<file path="src/rtl/multicycle_ctrl_pkg.sv">
// ctrl_pkg: shared types and constants for the multi-cycle RV32I sequencer.
//   - ALU operation codes driven on alu_sel
//   - opcode[6:2] values of the supported major opcodes
//   - FSM state encoding, decoded instruction class, wb_sel encodings
package ctrl_pkg;

  typedef enum logic [3:0] {
    ALU_ADD    = 4'd0,
    ALU_SUB    = 4'd1,
    ALU_SLT    = 4'd2,
    ALU_SLTU   = 4'd3,
    ALU_XOR    = 4'd4,
    ALU_OR     = 4'd5,
    ALU_AND    = 4'd6,
    ALU_SLL    = 4'd7,
    ALU_SRL    = 4'd8,
    ALU_SRA    = 4'd9,
    ALU_PASS_B = 4'd10
  } alu_op_e;

  localparam logic [4:0] OPC_LOAD   = 5'b00000;
  localparam logic [4:0] OPC_OPIMM  = 5'b00100;
  localparam logic [4:0] OPC_AUIPC  = 5'b00101;
  localparam logic [4:0] OPC_STORE  = 5'b01000;
  localparam logic [4:0] OPC_OP     = 5'b01100;
  localparam logic [4:0] OPC_LUI    = 5'b01101;
  localparam logic [4:0] OPC_BRANCH = 5'b11000;
  localparam logic [4:0] OPC_JALR   = 5'b11001;
  localparam logic [4:0] OPC_JAL    = 5'b11011;

  typedef enum logic [2:0] {
    ST_FETCH  = 3'd0,
    ST_DECODE = 3'd1,
    ST_EXEC   = 3'd2,
    ST_MEM    = 3'd3,
    ST_WB     = 3'd4
  } state_e;

  typedef enum logic [3:0] {
    CLS_ILLEGAL,
    CLS_LUI,
    CLS_AUIPC,
    CLS_JAL,
    CLS_JALR,
    CLS_BRANCH,
    CLS_LOAD,
    CLS_STORE,
    CLS_OPIMM,
    CLS_OP
  } cls_e;

  localparam logic [1:0] WB_ALU  = 2'd0;
  localparam logic [1:0] WB_LOAD = 2'd1;
  localparam logic [1:0] WB_PC4  = 2'd2;

  // alt picks SUB over ADD and SRA over SRL; callers decide when it applies.
  function automatic alu_op_e alu_from_funct3(input logic [2:0] funct3, input logic alt);
    alu_op_e op;
    case (funct3)
      3'b000:  op = alt ? ALU_SUB : ALU_ADD;
      3'b001:  op = ALU_SLL;
      3'b010:  op = ALU_SLT;
      3'b011:  op = ALU_SLTU;
      3'b100:  op = ALU_XOR;
      3'b101:  op = alt ? ALU_SRA : ALU_SRL;
      3'b110:  op = ALU_OR;
      default: op = ALU_AND;
    endcase
    return op;
  endfunction

endpackage

</file>
<file path="src/rtl/multicycle_ctrl_if.sv">
// multicycle_ctrl_if: shared instruction/data memory port handshake.
//   mem_req      controller -> memory  request, held until ack or timeout
//   mem_is_fetch controller -> memory  address select: 1 = PC, 0 = ALU result
//   mem_wren     controller -> memory  store strobe, only with mem_req
//   mem_ack      memory -> controller  request completed this cycle
interface multicycle_ctrl_if;
  logic mem_req;
  logic mem_is_fetch;
  logic mem_wren;
  logic mem_ack;

  modport master (output mem_req, output mem_is_fetch, output mem_wren, input mem_ack);
  modport slave  (input mem_req, input mem_is_fetch, input mem_wren, output mem_ack);
endinterface

</file>
<file path="src/rtl/multicycle_ctrl_decode.sv">
// mc_decode: combinational instruction classifier.
//   instr        IR contents
//   br_less      comparator rs1 < rs2
//   br_equal     comparator rs1 == rs2
//   cls          instruction class (CLS_ILLEGAL for unsupported opcode/funct3)
//   legal        cls is not CLS_ILLEGAL
//   alu_op       ALU operation for the instruction
//   op_a_pc      ALU operand A = PC
//   op_b_imm     ALU operand B = immediate
//   br_unsigned  unsigned branch compare
//   br_taken     branch condition holds
module mc_decode
  import ctrl_pkg::*;
(
  input  logic [31:0] instr,
  input  logic        br_less,
  input  logic        br_equal,
  output cls_e        cls,
  output logic        legal,
  output alu_op_e     alu_op,
  output logic        op_a_pc,
  output logic        op_b_imm,
  output logic        br_unsigned,
  output logic        br_taken
);

  logic [2:0] funct3;
  logic       alt;
  logic       unused_instr_bits;

  assign funct3 = instr[14:12];
  assign alt    = instr[30];
  assign unused_instr_bits = ^{instr[31], instr[29:15], instr[11:7]};

  always_comb begin
    cls = CLS_ILLEGAL;
    if (instr[1:0] == 2'b11) begin
      case (instr[6:2])
        OPC_LUI:    cls = CLS_LUI;
        OPC_AUIPC:  cls = CLS_AUIPC;
        OPC_JAL:    cls = CLS_JAL;
        OPC_JALR:   cls = CLS_JALR;
        OPC_BRANCH: if (funct3[2:1] != 2'b01) cls = CLS_BRANCH;
        OPC_LOAD:   if (funct3 inside {3'b000, 3'b001, 3'b010, 3'b100, 3'b101}) cls = CLS_LOAD;
        OPC_STORE:  if (funct3 inside {3'b000, 3'b001, 3'b010}) cls = CLS_STORE;
        OPC_OPIMM:  cls = CLS_OPIMM;
        OPC_OP:     cls = CLS_OP;
        default:    cls = CLS_ILLEGAL;
      endcase
    end
  end

  assign legal = (cls != CLS_ILLEGAL);

  always_comb begin
    alu_op   = ALU_ADD;
    op_a_pc  = 1'b0;
    op_b_imm = 1'b0;
    case (cls)
      CLS_BRANCH, CLS_JAL, CLS_AUIPC: begin
        op_a_pc  = 1'b1;
        op_b_imm = 1'b1;
      end
      CLS_JALR, CLS_LOAD, CLS_STORE: op_b_imm = 1'b1;
      CLS_LUI: begin
        op_b_imm = 1'b1;
        alu_op   = ALU_PASS_B;
      end
      // instr[30] is part of a signed immediate for addi etc., so only SRAI looks at it
      CLS_OPIMM: begin
        op_b_imm = 1'b1;
        alu_op   = alu_from_funct3(funct3, alt && (funct3 == 3'b101));
      end
      CLS_OP:  alu_op = alu_from_funct3(funct3, alt);
      default: ;
    endcase
  end

  assign br_unsigned = funct3[1];

  always_comb begin
    br_taken = 1'b0;
    case (funct3)
      3'b000:         br_taken = br_equal;
      3'b001:         br_taken = !br_equal;
      3'b100, 3'b110: br_taken = br_less;
      3'b101, 3'b111: br_taken = !br_less;
      default:        br_taken = 1'b0;
    endcase
  end

endmodule

</file>
<file path="src/rtl/multicycle_ctrl.sv">
// multicycle_ctrl: FETCH/DECODE/EXEC/MEM/WB sequencer for an RV32I datapath
// sharing one memory port for instructions and data.
//   clk, rst          clock, asynchronous active-high reset
//   instr             IR contents (valid from DECODE)
//   br_less/br_equal  branch comparator results
//   mem               memory handshake (master side)
//   ir_wren, pc_wren, pc_sel, br_unsigned, rd_wren, op_a_sel, op_b_sel,
//   alu_sel, wb_sel   datapath controls
//   retire, illegal, bus_err  one-cycle status pulses
//
// state  | meaning
// FETCH  | request instruction at PC, load IR on ack
// DECODE | classify IR; illegal skips to next PC
// EXEC   | branches resolve and retire; load/store form address
// MEM    | data access at ALU result
// WB     | register write, PC update, retire
module multicycle_ctrl
  import ctrl_pkg::*;
#(
  parameter int TO_W = 4
) (
  input  logic                      clk,
  input  logic                      rst,
  input  logic [31:0]               instr,
  input  logic                      br_less,
  input  logic                      br_equal,
  multicycle_ctrl_if.master         mem,
  output logic                      ir_wren,
  output logic                      pc_wren,
  output logic                      pc_sel,
  output logic                      br_unsigned,
  output logic                      rd_wren,
  output logic                      op_a_sel,
  output logic                      op_b_sel,
  output logic [3:0]                alu_sel,
  output logic [1:0]                wb_sel,
  output logic                      retire,
  output logic                      illegal,
  output logic                      bus_err
);

  localparam logic [TO_W-1:0] WAIT_MAX = '1;

  state_e          state, state_next;
  logic [TO_W-1:0] wait_cnt;
  logic            req_state;
  logic            timeout;

  cls_e    dec_cls;
  logic    dec_legal;
  alu_op_e dec_alu;
  logic    dec_a_pc;
  logic    dec_b_imm;
  logic    dec_bru;
  logic    dec_taken;

  mc_decode u_decode (
    .instr      (instr),
    .br_less    (br_less),
    .br_equal   (br_equal),
    .cls        (dec_cls),
    .legal      (dec_legal),
    .alu_op     (dec_alu),
    .op_a_pc    (dec_a_pc),
    .op_b_imm   (dec_b_imm),
    .br_unsigned(dec_bru),
    .br_taken   (dec_taken)
  );

  assign req_state = (state == ST_FETCH) || (state == ST_MEM);
  // In the timeout cycle the request is withdrawn; a late ack is still honoured.
  assign timeout   = req_state && (wait_cnt == WAIT_MAX);

  always_ff @(posedge clk or posedge rst) begin
    if (rst) begin
      state    <= ST_FETCH;
      wait_cnt <= '0;
    end else begin
      state <= state_next;
      if (req_state && !mem.mem_ack && !timeout) wait_cnt <= wait_cnt + 1'b1;
      else                                       wait_cnt <= '0;
    end
  end

  always_comb begin
    state_next       = state;
    mem.mem_req      = 1'b0;
    mem.mem_is_fetch = 1'b0;
    mem.mem_wren     = 1'b0;
    ir_wren          = 1'b0;
    pc_wren          = 1'b0;
    pc_sel           = 1'b0;
    br_unsigned      = 1'b0;
    rd_wren          = 1'b0;
    op_a_sel         = 1'b0;
    op_b_sel         = 1'b0;
    alu_sel          = ALU_ADD;
    wb_sel           = WB_ALU;
    retire           = 1'b0;
    illegal          = 1'b0;
    bus_err          = 1'b0;

    if (!rst) begin
      // ALU operands stay stable from EXEC until the instruction completes.
      if (state == ST_EXEC || state == ST_MEM || state == ST_WB) begin
        op_a_sel = dec_a_pc;
        op_b_sel = dec_b_imm;
        alu_sel  = dec_alu;
      end

      case (state)
        ST_FETCH: begin
          mem.mem_is_fetch = 1'b1;
          mem.mem_req      = !timeout;
          if (mem.mem_ack) begin
            ir_wren    = 1'b1;
            state_next = ST_DECODE;
          end else if (timeout) begin
            bus_err    = 1'b1;
            state_next = ST_FETCH;
          end
        end

        ST_DECODE: begin
          if (!dec_legal) begin
            illegal    = 1'b1;
            pc_wren    = 1'b1;
            state_next = ST_FETCH;
          end else begin
            state_next = ST_EXEC;
          end
        end

        ST_EXEC: begin
          case (dec_cls)
            CLS_BRANCH: begin
              br_unsigned = dec_bru;
              pc_wren     = 1'b1;
              pc_sel      = dec_taken;
              retire      = 1'b1;
              state_next  = ST_FETCH;
            end
            CLS_LOAD, CLS_STORE: state_next = ST_MEM;
            default:             state_next = ST_WB;
          endcase
        end

        ST_MEM: begin
          mem.mem_req  = !timeout;
          mem.mem_wren = (dec_cls == CLS_STORE) && !timeout;
          if (mem.mem_ack) begin
            if (dec_cls == CLS_STORE) begin
              pc_wren    = 1'b1;
              retire     = 1'b1;
              state_next = ST_FETCH;
            end else begin
              state_next = ST_WB;
            end
          end else if (timeout) begin
            bus_err    = 1'b1;
            pc_wren    = 1'b1;
            state_next = ST_FETCH;
          end
        end

        ST_WB: begin
          rd_wren    = 1'b1;
          pc_wren    = 1'b1;
          retire     = 1'b1;
          state_next = ST_FETCH;
          if (dec_cls == CLS_LOAD) begin
            wb_sel = WB_LOAD;
          end else if (dec_cls == CLS_JAL || dec_cls == CLS_JALR) begin
            wb_sel = WB_PC4;
            pc_sel = 1'b1;
          end
        end

        default: state_next = ST_FETCH;
      endcase
    end
  end

endmodule

</file>
<file path="src/flat_wrapper.sv">
// flat-port wrapper written by rule: the top's interface ports become plain ports
module multicycle_ctrl_flat import ctrl_pkg::*;
#(
  parameter int TO_W = 4
)
  (clk, rst, instr, br_less, br_equal, ir_wren, pc_wren, pc_sel, br_unsigned, rd_wren, op_a_sel, op_b_sel, alu_sel, wb_sel, retire, illegal, bus_err, mem_mem_req, mem_mem_is_fetch, mem_mem_wren, mem_mem_ack);
  multicycle_ctrl_if mem_i ();
  input  logic clk;
  input  logic rst;
  input  logic [31:0] instr;
  input  logic br_less;
  input  logic br_equal;
  output logic ir_wren;
  output logic pc_wren;
  output logic pc_sel;
  output logic br_unsigned;
  output logic rd_wren;
  output logic op_a_sel;
  output logic op_b_sel;
  output logic [3:0] alu_sel;
  output logic [1:0] wb_sel;
  output logic retire;
  output logic illegal;
  output logic bus_err;
  output wire logic [$bits(mem_i.mem_req)-1:0] mem_mem_req;
  output wire logic [$bits(mem_i.mem_is_fetch)-1:0] mem_mem_is_fetch;
  output wire logic [$bits(mem_i.mem_wren)-1:0] mem_mem_wren;
  input wire logic [$bits(mem_i.mem_ack)-1:0] mem_mem_ack;
  assign mem_mem_req = mem_i.mem_req;
  assign mem_mem_is_fetch = mem_i.mem_is_fetch;
  assign mem_mem_wren = mem_i.mem_wren;
  assign mem_i.mem_ack = mem_mem_ack;
  multicycle_ctrl #(.TO_W(TO_W)) u_core (.clk(clk), .rst(rst), .instr(instr), .br_less(br_less), .br_equal(br_equal), .mem(mem_i), .ir_wren(ir_wren), .pc_wren(pc_wren), .pc_sel(pc_sel), .br_unsigned(br_unsigned), .rd_wren(rd_wren), .op_a_sel(op_a_sel), .op_b_sel(op_b_sel), .alu_sel(alu_sel), .wb_sel(wb_sel), .retire(retire), .illegal(illegal), .bus_err(bus_err));
endmodule
</file>
<file path="config.mk">
export PLATFORM = ihp-sg13g2
export DESIGN_NAME = multicycle_ctrl_flat
export DESIGN_NICKNAME = d
export VERILOG_FILES = /design/src/rtl/multicycle_ctrl_pkg.sv /design/src/rtl/multicycle_ctrl_if.sv /design/src/rtl/multicycle_ctrl_decode.sv /design/src/rtl/multicycle_ctrl.sv /design/src/flat_wrapper.sv
export SDC_FILE = /design/constraint.sdc
export NUM_CORES = 1
export LEC_CHECK = 0
export ABC_AREA = 1
export BUFFER_PORTS_ARGS = -buffer_cell sg13g2_buf_1
export CORE_MARGIN = 22
export CORE_UTILIZATION = 43
export CTS_CLUSTER_DIAMETER = 60
export CTS_CLUSTER_SIZE = 7
export DETAILED_ROUTE_END_ITERATION = 16
export PLACE_DENSITY_LB_ADDON = 0.08
export SYNTH_ARGS = -nofsm -noshare
export SYNTH_HDL_FRONTEND = slang
export SYNTH_SLANG_ARGS = --single-unit
</file>
<file path="constraint.sdc">
create_clock -name clk -period 1 [get_ports clk]
set_input_delay 0.15 -clock clk [delete_from_list [all_inputs] [get_ports clk]]
set_output_delay 0.15 -clock clk [all_outputs]
set_load 0.005 [all_outputs]
</file>
# Yosys cells after proc, flatten, opt, wreduce, memory -nomap -nowiden
# Index checks and enable logic that the tools add are counted.
[word_totals]
regBits = 7
word_cells = 126
input_bits = 37
out_inout_bits = 19
[op_classes]
eq_ne = 31
n_mux = 67
reduce_logical = 25
n_addsub = 1
[ops]
columns = ["cell", "n"]
rows = [
  ["$pmux W4 S7", 2],
  ["$mux W1", 41],
  ["$pmux W4 S9", 1],
  ["$mux W3", 7],
  ["$eq A4 B3 Y1 const B", 4],
  ["$mux W4", 4],
  ["$eq A3 B3 Y1 const B", 5],
  ["$eq A5 B4 Y1 const B", 3],
  ["$eq A5 B5 Y1 const B", 3],
  ["$eq A3 B2 Y1 const B", 4],
  ["$eq A4 B4 Y1 const B", 3],
  ["$pmux W3 S4", 1],
  ["$pmux W4 S3", 1],
  ["$eq A5 B3 Y1 const B", 2],
  ["$mux W2", 5],
  ["$eq A4 B2 Y1 const B", 2],
  ["$pmux W1 S4", 2],
  ["$reduce_or A2 Y1", 4],
  ["$reduce_or A8 Y1", 1],
  ["$eq A3 B1 Y1 const B", 2],
  ["$logic_not A3 Y1", 2],
  ["$pmux W3 S2", 1],
  ["$logic_and A1 B1 Y1", 5],
  ["$logic_not A5 Y1", 1],
  ["other kinds (12)", 18],
]

# Longest topological paths before layout
# Gate-level depths: netlist of the first run.
[depth]
word_depth = 11
depth_mapped = 12
ltp_nobuf = 12

# Cells and area by module
# Synthesis of the first run repeated with hierarchy kept, for this count alone.
[unflattened]
hier_cells = 173
area_unflattened_um2 = 1730.9
[modules_own_cells]
columns = ["mod", "cells_per_inst", "seq_area_each_um2", "area_each_um2", "n_inst"]
rows = [
  ["multicycle_ctrl", 98, 342.9, 1088.6, 1],
  ["mc_decode", 75, 0.0, 642.3, 1],
]

# Worst setup path before layout of the first run
# OpenSTA, ideal clock, no wires.
[synth_path]
path_kind = "flip-flop to output port"
startpoint = "register u_core.state[1]"
endpoint = "output pc_wren"
path_stages_with_launch = 10
t_arrival_ns = 0.827
path_buffers = 0
path_slack_ns = 0.023
required_time_ns = 0.850
cell_sequence = "dfrbpq_1 > nor2b_1 > inv_1 > nor2_2 > inv_1 > nor2_1 > nand4_1 > nand3_1 > nand2_1 > nand2_1"
[synth_via]
elab_chain_cells = 7
word_cells_on_any_way = 11
cone_classes = "eq/ne (4); mux (4); reduce/logical (3)"
[synth_rtl]
columns = ["element", "line_no", "text"]
rows = [
  ["start: declaration", "multicycle_ctrl.sv:44", "state_e state, state_next;"],
  ["start signal: assignment", "multicycle_ctrl.sv:79", "state <= state_next;"],
  ["$eq A3 B2 Y1 or $logic_not A3 Y1 (tied branches)", "multicycle_ctrl.sv:70, multicycle_ctrl.sv:111", ""],
  ["$logic_or A1 B1 Y1", "multicycle_ctrl.sv:70", "assign req_state = (state == ST_FETCH) || (state == ST_MEM);"],
  ["$logic_and A1 B1 Y1", "multicycle_ctrl.sv:72", "assign timeout = req_state && (wait_cnt == WAIT_MAX);"],
  ["$mux W1", "multicycle_ctrl.sv:159", "end else if (timeout) begin"],
  ["$mux W1", "multicycle_ctrl.sv:151", "if (mem.mem_ack) begin"],
  ["$pmux W1 S4 *", "multicycle_ctrl.sv:111", "case (state)"],
  ["$mux W1 *", "multicycle_ctrl.sv:103", "if (!rst) begin"],
  ["end: declaration", "flat_wrapper.sv:14", "output logic pc_wren;"],
]
# Every way passes the cells marked *; elsewhere a longest branch is shown, timed or not.

# Final worst setup path of the first run
[layout_path]
startpoint = "input instr[4]"
endpoint = "output pc_sel"
[layout_via]
elab_chain_cells = 9
word_cells_on_any_way = 21
cone_classes = "eq/ne (12); mux (7); reduce/logical (2)"
[layout_rtl]
columns = ["element", "line_no", "text"]
rows = [
  ["start: declaration", "flat_wrapper.sv:10", "input logic [31:0] instr;"],
  ["$eq A5 B4 Y1, or another cell as far along", "multicycle_ctrl_decode.sv:38", "case (instr[6:2])"],
  ["$pmux W4 S9 *", "multicycle_ctrl_decode.sv:38", ""],
  ["$mux W4 *", "multicycle_ctrl_decode.sv:37", "if (instr[1:0] == 2'b11) begin"],
  ["$eq A4 B2 Y1 or $eq A4 B3 Y1 (tied branches)", "multicycle_ctrl.sv:173", "end else if (dec_cls == CLS_JAL || dec_cls == CLS_JALR) begin"],
  ["$logic_or A1 B1 Y1", "multicycle_ctrl.sv:173", ""],
  ["$mux W1", "multicycle_ctrl.sv:173", ""],
  ["$mux W1", "multicycle_ctrl.sv:171", "if (dec_cls == CLS_LOAD) begin"],
  ["$pmux W1 S2 *", "multicycle_ctrl.sv:111", ""],
  ["$mux W1 *", "multicycle_ctrl.sv:103", ""],
  ["end: declaration", "flat_wrapper.sv:15", "output logic pc_sel;"],
]
# Marks and branches as above.

==> flow_metrics.env, run 1 <==
export IMPL_rr_worst_depth=11
export IMPL_ys_warn_count=1
export IMPL_finalSetupViolCount=22
export IMPL_fmax_ghz=0.805
export IMPL_die_w_um=107
export IMPL_start_kind="input port"
export IMPL_via_per_inst=5.17
export IMPL_timing_final_ws_setup_ns=-0.242
export IMPL_synth_seq_cells=7
export IMPL_cp_arrival_ns=1.09
export IMPL_r2r_start="u_core.state[1]"
export IMPL_avgRoutedWirePerCell_um=19.1
export IMPL_endpoint_kind="primary output"
export IMPL_crit_required_ns=0.85
export IMPL_drv_slew=0
export IMPL_timing_final_crit_share=1.24
export IMPL_holdBufCountCts=0
export IMPL_io_pins=56
export IMPL_worstSetupPathType="in -> out"
export IMPL_fin_hold_ws_ns=0.286
export IMPL_synth_area_sq_um=1680
export IMPL_wl_metal3_um=1890
export IMPL_port_buffers=34
export IMPL_hold_path_class="in -> reg"
export IMPL_initial_core_util=0.446
export IMPL_htreeDepth=1
export IMPL_grt_pass1_wl_um=8370
export IMPL_cts_made_buffers=3
export IMPL_clock_path_buffers=2
export IMPL_min_delay_start="rst"
export IMPL_skew_ns=0.00351
export IMPL_fin_total_pwr_uw=832
export IMPL_row_count=16
export IMPL_metal4_length_um=327
export IMPL_p_per_area_nw_per_um2=293
export IMPL_grt_pass1_vias=1433
export IMPL_route_detailed_drc=0
export IMPL_num_vias=1397
export IMPL_rsz0062_at_grt="yes"
export IMPL_synth_cell_type_count=25
export IMPL_holdPathStages=3
export IMPL_clk_pin_slew_ns=0.04
export IMPL_r2r_end="u_core.wait_cnt[0]"
export IMPL_tightestPinTransition_ns=0.198
export IMPL_syn_nets=200
export IMPL_cts_tree="done"
export IMPL_power_leakage_uw=0.0792
export IMPL_hold_path_end="u_core.state[1]"
export IMPL_drt_metal2_wl_um=2930
export IMPL_synthCells=163
export IMPL_first_iter_violations=90
export IMPL_place_gp_congestion=0.545
export IMPL_overflow=0
export IMPL_final_cell_mix="66 x buf_1, 33 x buf_2, 20 x nand2_1"
export IMPL_critical_path_startpoint="instr[4]"
export IMPL_outcome="finished with violations"
export IMPL_postSynthAreaPerCell_sq_um=10.3
export IMPL_fin_crit_ns=1.24
export IMPL_ys_seq_area_frac=0.204
export IMPL_vdd_drop_max_mv=2.94
export IMPL_r2r_slack_ns=-0.02
export IMPL_ant_nets=0
export IMPL_antennaDiodeCount=0
export IMPL_root_buffer="buf_2"
export IMPL_routed_wl_um=5150
export IMPL_tap_cells=0
export IMPL_die_h_um=107
export IMPL_post_place_ws_ns=-0.265
export IMPL_drtPass1Iterations=4
export IMPL_grt_max_degree=8
export IMPL_place_hpwl_um=3740
export IMPL_slew_headroom=0.921
export IMPL_crit_fanout=3
export IMPL_numClockSinks=7
export IMPL_antenna_found_initial=0
export IMPL_clk_latency_ns=0.15
export IMPL_drv_fanout=0
export IMPL_layout_drive_gt1_share=0.419
export IMPL_finalHoldViolCount=0
export IMPL_grt_total_usage=0.0681
export IMPL_coreArea_sq_um=3770
export IMPL_layout_nets=308
export IMPL_violations="negative setup slack"
export IMPL_mostFrequentLayoutCell="buf_1"
export IMPL_area_growth_pct=69.0
export IMPL_die_area_sq_um=11400
export IMPL_max_cap_viol_count=0
-- power by group --
part           total [uW]  switching [uW]  internal [uW]
clock                 126            63.5           62.2
combinational         298             150            147
sequential            408            9.54            399
-- cell families after synthesis --
| logic type | count (synthesis) | synth area share |
|---|---|---|
| flops | 7 | 0.204 |
| simple gates | 106 | 0.549 |
| buf+inv | 30 | 0.121 |
| compound gates | 19 | 0.118 |
| xor+xnor | 1 | 0.00863 |
-- flip-flops by register name (all words and copies together) (netlist names) --
| name | cells |
|---|---|
| u_core.wait_cnt | 4 |
| u_core.state | 3 |
-- how the worst max path moves through the flow --
stage / to / depth (start not counted)
2_1_floorplan: pc_wren / 9
6_report: pc_sel / 10
5_1_grt: mem_mem_wren / 12
4_1_cts: pc_wren / 11
3_3_place_gp: pc_wren / 10
3_5_place_dp: illegal / 12
-- cell type report --
| type | instances | area [sq um] |
|---|---|---|
| clock buffer | 3 | 27.2 |
| clock inverter | 1 | 5.44 |
| timing repair buffer | 104 | 953 |
| multi-input combinational | 126 | 1310 |
| fill | 185 | 931 |
| sequential | 7 | 348 |
| inverter | 29 | 203 |
-- layer usage --
| layer | track usage | part of all wire | vias up |
|---|---|---|---|
| Metal5 | 0 | 0 | - |
| Metal4 | 0.00758 | 0.064 | 0 |
| Metal3 | 0.0869 | 0.37 | 44 |
| Metal2 | 0.194 | 0.57 | 614 |
| Metal1 | - | - | 739 |
-- stage by stage --
step                       util  cell area, sq um  std cells  TNS [ns]
final                     0.753              2840        270     -3.13
after global routing      0.753              2840        270     -5.04
after detailed placement  0.598              2260        244     -3.76
after floorplan               -              1680        163         0
after CTS                 0.711              2680        270     -3.31
after global placement    0.598              2260        244     -3.28
-- what timing repair did --
| action | 4_1_cts | 5_1_grt |
|---|---|---|
| setup endpoints to repair | 21 | 26 |
| pin swaps | 19 | 20 |
| gates resized for setup | 55 | 35 |
| setup buffers | 24 | 8 |
-- synth_stat cells, drive strengths merged --
cell	number	area (sq um)
a21oi	12	125
a221oi	1	14.5
a22oi	2	21.7
buf	1	23.6
dfrbpq	7	343
inv	29	180
nand2	38	301
nand2b	5	56.2
nand3	8	72.6
nand3b	1	12.7
nand4	3	32.7
nor2	32	258
nor2b	6	61.7
nor3	11	107
nor4	2	21.8
o21ai	4	36.3
xnor2	1	14.5
-- critical path: stages --
cell and delay (ns):
buf_16 0.06, inv_8 0.02, nand3_1 0.15, nor2_2 0.10, nor2b_2 0.06, a21oi_2 0.08
nand4_1 0.19, nand3b_1 0.14, nand2b_1 0.05, buf_2 0.08
(Power assumes the default switching activity.)
==> inputs of run 2 (changes only) <==
--- a/config.mk
+++ b/config.mk
@@ -13,6 +13,7 @@
 export CTS_CLUSTER_SIZE = 7
 export DETAILED_ROUTE_END_ITERATION = 16
 export PLACE_DENSITY_LB_ADDON = 0.08
+export REMOVE_ABC_BUFFERS = 1
 export SYNTH_ARGS = -nofsm -noshare
 export SYNTH_HDL_FRONTEND = slang
 export SYNTH_SLANG_ARGS = --single-unit
==> run 2 against run 1 <==
Effect of this change:
- the flow still finishes with violations (negative setup slack)
- setup slack worse by 0.13 ns
- cell count is 2.2% higher
- clock-buffer cell count stayed put
- flip-flop and latch count stayed put
- critical endpoint unchanged
- largest power group unchanged
- highest routed layer unchanged
==> flow_metrics.env, run 2 (synthesized netlist as in run 1, its figures left out) <==
export IMPL_port_buffers=34
export IMPL_metal4_length_um=509
export IMPL_max_cap_viol_count=0
export IMPL_layout_nets=314
export IMPL_largest_register="u_core.wait_cnt"
export IMPL_drv_fanout=0
export IMPL_clock_path_buffers=2
export IMPL_worstSetupPathType="in -> out"
export IMPL_cts_tree="done"
export IMPL_outcome="finished with violations"
export IMPL_hold_path_class="reg -> reg"
export IMPL_place_hpwl_um=3860
export IMPL_crit_required_ns=0.85
export IMPL_timing_final_crit_share=1.38
export IMPL_cp_arrival_ns=1.23
export IMPL_p_per_area_nw_per_um2=286
export IMPL_finalHoldViolCount=0
export IMPL_htreeDepth=1
export IMPL_avgRoutedWirePerCell_um=20.7
export IMPL_vdd_drop_max_mv=2.94
export IMPL_die_area_sq_um=11400
export IMPL_root_buffer="buf_2"
export IMPL_skew_ns=0.00821
export IMPL_clk_pin_slew_ns=0.05
export IMPL_num_vias=1498
export IMPL_tap_cells=0
export IMPL_die_h_um=107
export IMPL_grt_max_degree=9
export IMPL_place_gp_congestion=0.556
export IMPL_place_area_sq_um=2280
export IMPL_design_area_sq_um=2950
export IMPL_via_per_inst=5.43
export IMPL_layout_drive_gt1_share=0.438
export IMPL_violations="negative setup slack"
export IMPL_ant_nets=0
export IMPL_start_kind="input port"
export IMPL_route_detailed_drc=0
export IMPL_wl_metal3_um=2050
export IMPL_rsz0062_at_grt="yes"
export IMPL_slew_headroom=0.900
export IMPL_overflow=0
export IMPL_io_pins=56
export IMPL_grt_pass1_vias=1427
export IMPL_fin_crit_ns=1.38
export IMPL_die_w_um=107
export IMPL_largest_registers="u_core.wait_cnt (4), u_core.state (3)"
export IMPL_finalSetupViolCount=22
export IMPL_routed_wl_um=5700
export IMPL_crit_fanout=5
export IMPL_drv_slew=0
export IMPL_clk_latency_ns=0.16
export IMPL_grt_pass1_wl_um=8690
export IMPL_cts_made_buffers=3
export IMPL_tightestPinTransition_ns=0.250
export IMPL_drt_metal2_wl_um=3140
export IMPL_timing_final_ws_setup_ns=-0.376
export IMPL_setup_tns_ns=-4.68
export IMPL_antenna_found_initial=0
export IMPL_numClockSinks=7
export IMPL_mostFrequentLayoutCell="buf_1"
export IMPL_power_leakage_uw=0.0719
export IMPL_drtPass1Iterations=4
export IMPL_first_iter_violations=211
export IMPL_area_growth_pct=75.6
export IMPL_row_count=16
export IMPL_antennaDiodeCount=0
export IMPL_largest_reg_flops=4
export IMPL_fmax_ghz=0.727
export IMPL_final_cell_mix="69 x buf_1, 34 x buf_2, 21 x nand2_2"
export IMPL_endpoint_kind="primary output"
export IMPL_coreArea_sq_um=3770
export IMPL_grt_total_usage=0.0697
export IMPL_initial_core_util=0.446
-- run 2: metal layers --
| layer | vias to the layer above | GRT usage | share of wire |
|---|---|---|---|
| Metal2 | 664 | 0.202 | 0.55 |
| Metal4 | 0 | 0.00624 | 0.089 |
| Metal5 | - | 0 | 0 |
| Metal3 | 83 | 0.0878 | 0.36 |
| Metal1 | 751 | - | - |
-- run 2: path summary, 6_finish.rpt --
kind / from / endpoint / slack, ns / depth (start not counted)
max: instr[4] / pc_sel / -0.38 / 12
max in group asynchronous: rst / u_core.state[0] / 0.34 / 3
min: u_core.wait_cnt[3] / u_core.wait_cnt[3] / 0.31 / 2
min in group asynchronous: rst / u_core.wait_cnt[2] / 0.46 / 3
max reg2reg: u_core.state[1] / u_core.state[1] / -0.03 / 9
min reg2reg: u_core.wait_cnt[3] / u_core.wait_cnt[3] / 0.31 / 2
-- run 2: metrics by stage --
| stage | std cells | util | worst slack, ns | power (uW) | hold WS (ns) |
|---|---|---|---|---|---|
| after floorplan | 162 | - | 0.0230 | 506 | 0.246 |
| after detailed placement | 247 | 0.603 | -0.278 | 610 | 0.288 |
| final | 276 | 0.783 | -0.376 | 845 | 0.306 |
| after CTS | 270 | 0.741 | -0.249 | 811 | 0.304 |
| after global routing | 276 | 0.783 | -0.440 | 885 | 0.342 |
| after global placement | 247 | 0.603 | -0.242 | 602 | 0.284 |
-- run 2: timing repair --
item / CTS / global route
gates resized for setup: 68 / 38
endpoints found under the setup margin: 21 / 26
pin swaps: 27 / 17
hold buffers: 0 / 0
setup buffers: 20 / 11
-- run 2: report_power, final --
part | switching [uW] | internal [uW] | total (uW)
clock network | 68.8 | 62.3 | 131
registers | 8.55 | 397 | 405
logic | 156 | 152 | 309
-- run 2: layout make-up --
cell class / instances / area [sq um]
Multi-Input combinational cell: 126 / 1310
Timing Repair Buffer: 110 / 1050
Fill cell: 196 / 820
Sequential cell: 7 / 347
Inverter: 29 / 209
Clock buffer: 3 / 27.2
Clock inverter: 1 / 5.44
-- run 2: worst max-delay path: stages --
cell and delay, ns:
buf_16 0.06, inv_8 0.02, nand3_1 0.14, buf_2 0.13
nor2b_2 0.06, nor2_2 0.04, nand2b_2 0.06, nand4_1 0.18
buf_1 0.13, nand3b_1 0.11, nand2b_1 0.06, buf_2 0.08
==> inputs of run 3 (changes only) <==
--- a/config.mk
+++ b/config.mk
@@ -6,7 +6,7 @@
 export NUM_CORES = 1
 export LEC_CHECK = 0
 export ABC_AREA = 1
-export BUFFER_PORTS_ARGS = -buffer_cell sg13g2_buf_1
+export BUFFER_PORTS_ARGS = -buffer_cell sg13g2_buf_2
 export CORE_MARGIN = 22
 export CORE_UTILIZATION = 43
 export CTS_CLUSTER_DIAMETER = 60
==> run 3 against run 2 <==
Effect of this change:
- the run still ends with negative setup slack unresolved
- worst hold slack worse by 0.037 ns
- utilization is 0.53 points lower
- via count is 6.1% lower
- global-route usage is 0.56 points lower
- critical path type unchanged
- highest routed layer unchanged
==> flow_metrics.env, run 3 (synthesized netlist as in run 1, its figures left out) <==
export IMPL_num_vias=1406
export IMPL_largest_register="u_core.wait_cnt"
export IMPL_cts_tree="done"
export IMPL_tap_cells=0
export IMPL_drv_fanout=0
export IMPL_place_gp_congestion=0.545
export IMPL_initial_core_util=0.446
export IMPL_clock_path_buffers=2
export IMPL_cts_made_buffers=3
export IMPL_p_seq_frac=0.481
export IMPL_area_growth_pct=74.4
export IMPL_antennaDiodeCount=0
export IMPL_drtPass1Iterations=4
export IMPL_hold_path_class="in -> reg"
export IMPL_clk_latency_ns=0.15
export IMPL_combPwrFrac=0.362
export IMPL_setup_tns_ns=-4.31
export IMPL_critical_path_startpoint="instr[4]"
export IMPL_skew_ns=0.00152
export IMPL_die_w_um=107
export IMPL_grt_pass1_vias=1377
export IMPL_stdcell_count=281
export IMPL_layout_drive_gt1_share=0.388
export IMPL_clk_pin_slew_ns=0.05
export IMPL_finalSetupViolCount=25
export IMPL_grt_total_usage=0.0641
export IMPL_intPower_uw=621
export IMPL_p_per_area_nw_per_um2=288
export IMPL_routed_wl_um=5230
export IMPL_antenna_found_initial=0
export IMPL_die_area_sq_um=11400
export IMPL_crit_fanout=3
export IMPL_fin_total_pwr_uw=846
export IMPL_start_kind="input port"
export IMPL_post_place_ws_ns=-0.248
export IMPL_route_detailed_drc=0
export IMPL_min_delay_start="rst"
export IMPL_grt_pass1_wl_um=8090
export IMPL_tightestPinTransition_ns=0.254
export IMPL_numClockSinks=7
export IMPL_fin_crit_ns=1.30
export IMPL_p_sw_frac=0.266
export IMPL_timing_final_crit_share=1.30
export IMPL_first_iter_violations=121
export IMPL_layout_nets=319
export IMPL_worstSetupPathType="in -> out"
export IMPL_htreeDepth=1
export IMPL_r2r_start="u_core.state[1]"
export IMPL_via_per_inst=5.00
export IMPL_clkPwrFrac=0.157
export IMPL_vdd_drop_max_mv=0.977
export IMPL_grt_max_degree=7
export IMPL_die_h_um=107
export IMPL_io_pins=56
export IMPL_row_count=16
export IMPL_timing_final_ws_setup_ns=-0.298
export IMPL_avgRoutedWirePerCell_um=18.6
export IMPL_place_hpwl_um=3840
export IMPL_fmax_ghz=0.771
export IMPL_power_leakage_uw=0.0770
export IMPL_rsz0062_at_grt="yes"
export IMPL_switchingPower_uw=225
export IMPL_port_buffers=34
export IMPL_max_cap_viol_count=0
export IMPL_drv_slew=0
export IMPL_finalHoldViolCount=0
export IMPL_endpoint_kind="primary output"
export IMPL_largest_reg_flops=4
export IMPL_overflow=0
export IMPL_coreArea_sq_um=3770
export IMPL_dpl_cell_count=245
export IMPL_final_cell_mix="69 x buf_1, 38 x buf_2, 23 x nand2_1"
export IMPL_slew_headroom=0.899
export IMPL_mostFrequentLayoutCell="buf_1"
export IMPL_ant_nets=0
export IMPL_outcome="finished with violations"
export IMPL_violations="negative setup slack"
export IMPL_crit_required_ns=0.85
export IMPL_cp_arrival_ns=1.15
export IMPL_root_buffer="buf_2"
export IMPL_largest_registers="u_core.wait_cnt (4), u_core.state (3)"
-- run 3: cell count changes in the layout (fill, tap and decap cells not counted), moves of 2 or more --
cell     change
nand2_2      -6
nor3_2       -2
nor2_2       -5
buf_2        +4
nand2_1      +6
nor3_1       +2
inv_2        -2
inv_1        +3
nor2_1       +5
-- run 3: critical path, cell delays in order --
cell and delay (ns):
buf_16 0.06, inv_8 0.02, nand3_1 0.16, nor2_2 0.13, nor2b_2 0.06, a21oi_2 0.09, nand4_1 0.11, buf_2 0.12
nand3b_1 0.11, nand2b_1 0.05, buf_2 0.08
-- run 3: worst paths after layout --
| check | end | slack [ns] | cells past startpoint |
|---|---|---|---|
| min in group asynchronous | u_core.wait_cnt[0] | 0.46 | 3 |
| max in group asynchronous | u_core.state[0] | 0.49 | 3 |
| min reg2reg | u_core.wait_cnt[3] | 0.30 | 2 |
| min | u_core.state[2] | 0.27 | 3 |
| max reg2reg | u_core.state[1] | -0.21 | 14 |
| max | pc_sel | -0.30 | 11 |
-- run 3: cell type report --
cell class / instances / area [sq um]
clock buffers: 3 / 27.2
inverters: 29 / 200
multi-input cells: 126 / 1250
fillers: 172 / 840
repair buffers: 115 / 1100
flip-flops and latches: 7 / 348
clock inverters: 1 / 5.44
-- run 3: what timing repair did --
action	in CTS	in global routing
gates resized for setup	33	23
setup buffers	34	10
hold buffers	0	0
pin swaps	9	13
endpoints found under the setup margin	19	26
-- run 3: per-stage QoR --
stage,hold WS [ns],instance area (sq um),util
2_1_floorplan,0.246,1660,-
3_5_place_dp,0.289,2320,0.615
3_3_place_gp,0.283,2320,0.615
6_report,0.269,2930,0.777
4_1_cts,0.268,2760,0.732
5_1_grt,0.280,2930,0.777
-- run 3: power groups by stage --
| stage | clock network [uW] | logic [uW] | registers, uW |
|---|---|---|---|
| after floorplan | 0 | 98.9 | 407 |
| after global placement | 0 | 203 | 408 |
| after detailed placement | 0 | 209 | 408 |
| after CTS | 130 | 265 | 407 |
| after global routing | 142 | 335 | 408 |
| final | 133 | 307 | 407 |
-- run 3: per-layer routing --
| layer | wire (um) | share of wire | track usage |
|---|---|---|---|
| Metal2 | 2930 | 0.56 | 0.181 |
| Metal5 | 0 | 0 | 0 |
| Metal4 | 305 | 0.058 | 0.00223 |
| Metal3 | 1990 | 0.38 | 0.0865 |
